===== config.mk =====
export PLATFORM = asap7
export DESIGN_NAME = div_sched
export DESIGN_NICKNAME = d
export VERILOG_FILES = /design/src/rtl/div_sched.sv
export SDC_FILE = /design/constraint.sdc
export NUM_CORES = 1
export LEC_CHECK = 0
export BUFFER_PORTS_ARGS = -buffer_cell BUFx2_ASAP7_75t_R
export CORE_UTILIZATION = 50
export CORNER = BC
export CTS_CLUSTER_SIZE = 14
export DETAILED_ROUTE_END_ITERATION = 16
export GPL_TIMING_DRIVEN = 1
export PLACE_DENSITY = 0.76
export REMOVE_ABC_BUFFERS = 1
export SKIP_LAST_GASP = 1
export SYNTH_ARGS = -nofsm -noshare
export SYNTH_HDL_FRONTEND = slang
export SYNTH_SLANG_ARGS = --single-unit

===== constraint.sdc =====
# times in ps, capacitances in fF
create_clock -name clk -period 654 [get_ports clk]
set_input_delay 98.1 -clock clk [delete_from_list [all_inputs] [get_ports clk]]
set_output_delay 98.1 -clock clk [all_outputs]
set_load 5 [all_outputs]

===== src/rtl/div_sched.sv =====
// div_sched: sequencer between EX and the shared multi-cycle divider.
// One op in flight, flush drain, one-entry operand/result cache.
module div_sched #(
    parameter bit CACHE_EN = 1'b1
) (
    input  logic         clk,
    input  logic         rst,
    input  logic         req_valid,
    input  logic [2:0]   req_op,
    input  logic [63:0]  req_rs1,
    input  logic [63:0]  req_rs2,
    output logic         req_ready,
    input  logic         flush,
    output logic         resp_valid,
    input  logic         resp_ready,
    output logic [63:0]  resp_data,
    output logic         busy,
    output logic         div_valid,
    output logic         div_sign,
    output logic         div_32,
    output logic [63:0]  div_rs1,
    output logic [63:0]  div_rs2,
    input  logic         div_ready,
    input  logic [127:0] div_result
);

    typedef enum logic [1:0] {
        IDLE,
        BUSY,
        DRAIN,
        DONE
    } state_t;

    state_t         state_q, state_d;
    logic           sign_q, sign_d;
    logic           w_q, w_d;
    logic           rem_q, rem_d;
    logic [63:0]    rs1_q, rs1_d;
    logic [63:0]    rs2_q, rs2_d;
    logic [63:0]    resp_data_q, resp_data_d;
    logic           cache_valid_q, cache_valid_d;
    logic [63:0]    cache_rs1_q, cache_rs1_d;
    logic [63:0]    cache_rs2_q, cache_rs2_d;
    logic           cache_w_q, cache_w_d;
    logic           cache_sign_q, cache_sign_d;
    logic [127:0]   cache_res_q, cache_res_d;

    logic           accept;
    logic           hit;

    function automatic logic [63:0] sel_res(
        input logic [127:0] res,
        input logic         rem,
        input logic         w
    );
        logic [63:0] r;
        r = rem ? res[127:64] : res[63:0];
        return w ? {{32{r[31]}}, r[31:0]} : r;
    endfunction

    assign req_ready  = (state_q == IDLE) & ~flush;
    assign div_valid  = (state_q == BUSY) | (state_q == DRAIN);
    assign busy       = (state_q != IDLE);
    assign resp_valid = (state_q == DONE);
    assign resp_data  = resp_data_q;
    assign div_sign   = sign_q;
    assign div_32     = w_q;
    assign div_rs1    = rs1_q;
    assign div_rs2    = rs2_q;

    assign accept = req_valid & req_ready;
    assign hit    = CACHE_EN && cache_valid_q
                  && (req_rs1 == cache_rs1_q)
                  && (req_rs2 == cache_rs2_q)
                  && (req_op[2] == cache_w_q)
                  && (~req_op[0] == cache_sign_q);

    // Next-state, operand latch, cache update and result select
    always_comb begin
        state_d       = state_q;
        sign_d        = sign_q;
        w_d           = w_q;
        rem_d         = rem_q;
        rs1_d         = rs1_q;
        rs2_d         = rs2_q;
        resp_data_d   = resp_data_q;
        cache_valid_d = cache_valid_q;
        cache_rs1_d   = cache_rs1_q;
        cache_rs2_d   = cache_rs2_q;
        cache_w_d     = cache_w_q;
        cache_sign_d  = cache_sign_q;
        cache_res_d   = cache_res_q;
        unique case (state_q)
            IDLE: begin
                if (accept) begin
                    sign_d = ~req_op[0];
                    w_d    = req_op[2];
                    rem_d  = req_op[1];
                    rs1_d  = req_rs1;
                    rs2_d  = req_rs2;
                    if (hit) begin
                        resp_data_d = sel_res(cache_res_q, req_op[1], req_op[2]);
                        state_d     = DONE;
                    end else begin
                        state_d = BUSY;
                    end
                end
            end
            BUSY, DRAIN: begin
                if (div_ready) begin
                    // A killed op still yields a correct result worth keeping
                    cache_valid_d = 1'b1;
                    cache_rs1_d   = rs1_q;
                    cache_rs2_d   = rs2_q;
                    cache_w_d     = w_q;
                    cache_sign_d  = sign_q;
                    cache_res_d   = div_result;
                    if (state_q == DRAIN || flush) begin
                        state_d = IDLE;
                    end else begin
                        resp_data_d = sel_res(div_result, rem_q, w_q);
                        state_d     = DONE;
                    end
                end else if (flush) begin
                    state_d = DRAIN;
                end
            end
            DONE: begin
                if (flush || resp_ready) begin
                    state_d = IDLE;
                end
            end
            default: state_d = IDLE;
        endcase
    end

    // State and datapath registers
    always_ff @(posedge clk) begin
        if (rst) begin
            state_q       <= IDLE;
            sign_q        <= 1'b0;
            w_q           <= 1'b0;
            rem_q         <= 1'b0;
            rs1_q         <= '0;
            rs2_q         <= '0;
            resp_data_q   <= '0;
            cache_valid_q <= 1'b0;
            cache_rs1_q   <= '0;
            cache_rs2_q   <= '0;
            cache_w_q     <= 1'b0;
            cache_sign_q  <= 1'b0;
            cache_res_q   <= '0;
        end else begin
            state_q       <= state_d;
            sign_q        <= sign_d;
            w_q           <= w_d;
            rem_q         <= rem_d;
            rs1_q         <= rs1_d;
            rs2_q         <= rs2_d;
            resp_data_q   <= resp_data_d;
            cache_valid_q <= cache_valid_d;
            cache_rs1_q   <= cache_rs1_d;
            cache_rs2_q   <= cache_rs2_d;
            cache_w_q     <= cache_w_d;
            cache_sign_q  <= cache_sign_d;
            cache_res_q   <= cache_res_d;
        end
    end

endmodule

# Word-level counts from Yosys, hierarchy flattened
# Cells that the tools add are included.
dict set report classes {
  mux 16
  reduce_logical 14
  n_bitwise 5
  eq_ne 13
}
# operator count
set op_table {}
lappend op_table {{64-bit two-way mux} 8}
lappend op_table {{64-bit equality test} 2}
lappend op_table {{64-bit one-hot mux with 2 select lines} 1}
lappend op_table {{2-bit two-way mux} 6}
lappend op_table {{2-bit != test (second input constant)} 4}
lappend op_table {{2-bit one-hot mux with 3 select lines} 1}
lappend op_table {{5-bit AND reduction} 1}
lappend op_table {{2-bit equality test (second input constant)} 2}
lappend op_table {{1-bit logical AND} 4}
lappend op_table {{2-bit AND reduction} 2}
lappend op_table {{2-bit nonzero test} 2}
lappend op_table {{3-bit != test (second input constant)} 1}
lappend op_table {{3-bit AND reduction} 1}
lappend op_table {{1-bit bitwise AND} 2}
lappend op_table {{1-bit equality test} 2}
lappend op_table {{2-bit by 1-bit equality test with 1-bit output (second input constant)} 1}
lappend op_table {{2-bit logical NOT} 1}
lappend op_table {{1-bit logical OR} 2}
lappend op_table {{2-bit by 1-bit != test with 1-bit output (second input constant)} 1}
lappend op_table {{1-bit NOT} 2}
lappend op_table {{2-bit OR reduction} 1}
lappend op_table {{1-bit OR} 1}
dict set report word_totals {
  register_bits 456
  inputBits 265
  word_cells 61
  output_inout_bits 198
}

# Logic depth before layout (Yosys ltp)
dict set report logic_depth {
  depth_word 8
  ltp_mapped 10
  mapped_depth_nobuf 8
}

# Least setup slack after synthesis
# Ideal clock, no wire load.
dict set report synth_timing {
  path_type {input -> register}
  startpoint {input req_rs1[44]}
  endpoint {register resp_data_q[33] (netlist: resp_data[33])}
  setup_slack_ps 309.3
  arrival_ps 329.5
  path_buffers 1
  t_required_ps 638.8
  setup_time_ps 15.2
  path_stages 9
  path_cell_list {XNOR2x2 -> OR4x1 -> OR5x1 -> OR5x1 -> OR5x1 -> OR3x1 -> NAND2x2 -> BUFx2 -> AO21x1}
}
dict set report synth_via {
  elab_chain_len 7
}
# element line_no
set synth_lines {}
lappend synth_lines {{start: declaration} 10} ;# input logic [63:0] req_rs1,
lappend synth_lines {{64-bit equality test} 73} ;# && (req_rs1 == cache_rs1_q)
lappend synth_lines {{1-bit logical AND} 73}
lappend synth_lines {{1-bit logical AND} 74} ;# && (req_rs2 == cache_rs2_q)
lappend synth_lines {{1-bit logical AND} 75} ;# && (req_op[2] == cache_w_q)
lappend synth_lines {{1-bit logical AND} 76} ;# && (~req_op[0] == cache_sign_q);
lappend synth_lines {{2-bit != test (no source line)} -}
lappend synth_lines {{5-bit AND reduction (no source line)} -}
lappend synth_lines {{end signal: assignment} 160} ;# resp_data_q <= resp_data_d;
lappend synth_lines {{end: declaration} 40} ;# logic [63:0] resp_data_q, resp_data_d;
# No other way between the ends.
# A chain may end at the register's enable or synchronous reset.

# Worst setup path in the final report
dict set report layout_timing {
  startpoint {register state_q[0]}
  endpoint {register resp_data_q[15] (netlist: resp_data[15])}
}
dict set report layout_via {
  elab_chain_len 5
  word_cells_on_any_way 14
  cone_classes {6 x eq/ne; 1 x mux; 2 x bitwise; 5 x reduce/logical}
}
# element line_no
set layout_lines {}
lappend layout_lines {{start: declaration} 34} ;# state_t state_q, state_d;
lappend layout_lines {{start signal: assignment} 154} ;# state_q <= state_d;
lappend layout_lines {{2-bit logical NOT} {61, 93}}
lappend layout_lines {{1-bit bitwise AND} 61} ;# assign req_ready = (state_q == IDLE) & ~flush;
lappend layout_lines {{1-bit bitwise AND} 71} ;# assign accept = req_valid & req_ready;
lappend layout_lines {{2-bit != test (no source line)} -}
lappend layout_lines {{5-bit AND reduction (no source line)} -}
# Parallel ways exist; a longest one is shown, timed or not.

==> results.yml <==
status:
  status: "finished clean"
sta:
  fin_crit_ps: 407.0
  hold_violations: 0
  rsz0062_at_grt: "false"
  finalCritPeriodShare_pct: 62.23
  worst_slew_pin_slew_ps: 286.4
  slew_headroom_pct: 10.51
  setup_viol: 0
  slew_viol_final: 0
  setup_ws_ps: 247.0
  max_freq_ghz: 2.457
  clock-skew-final_ps: 8.345
power:
  p_comb_share_pct: 22.1
  swShare_pct: 27.77
  power.switching_mw: 0.7720
  p_int_mw: 2.008
  p_leak_nw: 224.3
  max-vdd-ir-drop_uv: 2332
  clockPowerShare_pct: 32.9
  powerDensity_mw_per_mm2: 7821
  pwr-share-seq_pct: 45.1
cells_and_area:
  n_fill_cell: 3063
  final_cell_mix: "486 x OA211x2, 463 x BUFx2, 455 x DFFHQNx1, 411 x NAND2x1, 290 x INVx1"
  syn2layout_area_growth_pct: 12.45
  nets: 3011
  layout-drive-gt1-share_pct: 41.67
  seqCellArea_sq_um: 133.0
  multi_input_area_sq_um: 154.5
  final_common_cell: "OA211x2"
  diodes: 0
  finalNonFillerCells: 2979
synth:
  synthFlopType: "DFFHQNx1"
  synth_top_area_cell: "DFFHQNx1"
  synth.ff_latch_count: 456
  synth.distinct_cells: 29
  synth_warnings: 1
  synth.cell_area_sq_um: 316.1
  syn_area_per_cell_sq_um: 0.1299
  synth.area.top_cells: "DFFHQNx1 42%, OA211x2 18%, NAND2x1 11%, AO21x1 5.0%, BUFx2 4.7%"
  synth_top_area_share_pct: 42.07
  synthCells: 2434
  yosysSeqAreaShare_pct: 42.07
  synth-async-reset-ratio_pct: 0
critical_path:
  arrival_ps: 467
  end_kind: "flop"
  critPathLaunchType: "flop"
  critPathKind: "flop to flop"
  crit_required_ps: 714
  cp_max_fo: 89
grt:
  grt_pass1_wl_microns: 12320
  grt_max_degree: 99
  first_global_vias: 22400
  grt_usage_pct: 13.05
  grt_overflow: 0
drt:
  drtPass1Iterations: 4
  drc_errors: 0
  drt.antenna.violating_nets: 0
  wl_per_cell_microns: 2.780
  num_vias: 24050
  drt_iter0_drc: 668
  wl_microns: 8282
  viasPerCell: 8.073
cts:
  clk_latency_ps: 73
  ctsRootBufferMaster: "BUFx8"
  cts.sinks: 456
  post_cts_resized: 0
  clkTransAtPathRegs_ps: 11
  hold_buffers: 0
  cts_tree: "built"
  postCtsSetupBuffers: 0
  htree_levels: 2
  cts_buffers: 38
  max-clock-path-buffers: 3
floorplan:
  dieArea_sq_um: 736.7
  num_rows: 92
  core-area_sq_um: 623.7
  die_w_microns: 27.14
  die_h_microns: 27.14
  pin_count: 463
  start_util_pct: 50.68
place:
  pre_cts_ws_ps: 203.0
  dp_cells: 2937
  port_buffers: 462
  hpwl_microns: 5554
  place_congestion: 0.5859
job:
  maxCapViolations: 0
worst_hold_path:
  min_path_type: "flop to flop"
-- logic make-up after synthesis --
logic type	Yosys count	share of synthesized area, %
xor gates and xnor gates	59	3.012
buffers and inverters	505	9.082
AOI/OAI and AO/OA	760	27.32
and+or+nand+nor	654	18.52
DFF	456	42.07
-- final timing paths --
kind / cells past startpoint / end / from / slack [ps]
min: 1 / cache_valid_q / cache_valid_q / 42
max reg2reg: 5 / resp_data[15] / state_q[0] / 247
min reg2reg: 1 / cache_valid_q / cache_valid_q / 42
max: 5 / resp_data[15] / state_q[0] / 247
-- critical path, stage by stage, from the launching register on --
cell and delay [ps]:
DFFHQNx1 66, NAND2x1 32, OR3x4 63, OR3x1 56, NAND2x2 88, AOI211x1 33
-- power by group through the flow --
stage	logic (mW)	clock network [mW]	registers, mW
after floorplan	0.722	0	1.28
after global placement	0.598	0	1.28
after detailed placement	0.604	0	1.28
after CTS	0.607	0.918	1.25
after global routing	0.636	0.951	1.26
final	0.614	0.913	1.25
-- cell usage after synthesis (3+ instances only) --
cell        n
BUFx2     204
OA21x2      4
OR5x1       9
OAI22x1    22
AND4x1     34
BUFx4f      6
XNOR2x1     4
INVx1     291
AND3x1     31
AO21x1    181
AO221x1     5
XNOR2x2    48
AO22x1     26
NOR2x1     22
XOR2x2      7
OR3x1      47
AOI211x1   32
BUFx3       3
NAND2x1   412
OA211x2   486
DFFHQNx1  456
OR4x1      29
AND2x2     67
-- cell type report --
cell class | instances | share of cell area, %
Timing Repair Buffer | 486 | 10.23
Inverter | 291 | 3.589
Multi-Input combinational cell | 1473 | 43.47
Sequential cell | 456 | 37.41
Clock inverter | 2 | 0.06973
Tap cell | 231 | 1.895
Clock buffer | 40 | 3.335
-- stage by stage --
step | hold slack, ps | util [%] | total power [mW] | TNS [ps] | instance area [sq um]
after floorplan | 33.79 | - | 1.998 | -205870 | 300.1
after global placement | 40.63 | 55.05 | 1.878 | 0 | 343.4
after detailed placement | 40.51 | 55.05 | 1.885 | 0 | 343.4
after CTS | 41.34 | 56.99 | 2.778 | 0 | 355.5
after global routing | 42.58 | 56.99 | 2.843 | 0 | 355.5
final | 41.94 | 56.99 | 2.780 | 0 | 355.5
-- registers in the layout, indices dropped and copies added, names as in the netlist --
signal,flops
cache_res_q,128
cache_rs1_q,64
cache_rs2_q,64
cache_sign_q,1
cache_valid_q,1
cache_w_q,1
div_32,1
div_rs1,64
div_rs2,64
div_sign,1
rem_q,1
resp_data,64
state_q,2
-- per-layer routing --
| layer | track usage, % | wire length (microns) | vias to the layer above |
|---|---|---|---|
| M1 | - | - | 8985 |
| M2 | 28.58 | 2820 | 12900 |
| M3 | 25.42 | 3811 | 1848 |
| M4 | 6.914 | 1324 | 313 |
| M5 | 3.100 | 321 | 6 |
| M6 | 0 | 4 | 0 |
| M7 | 0 | 0 | - |
Power figures use the tool's default switching activity.
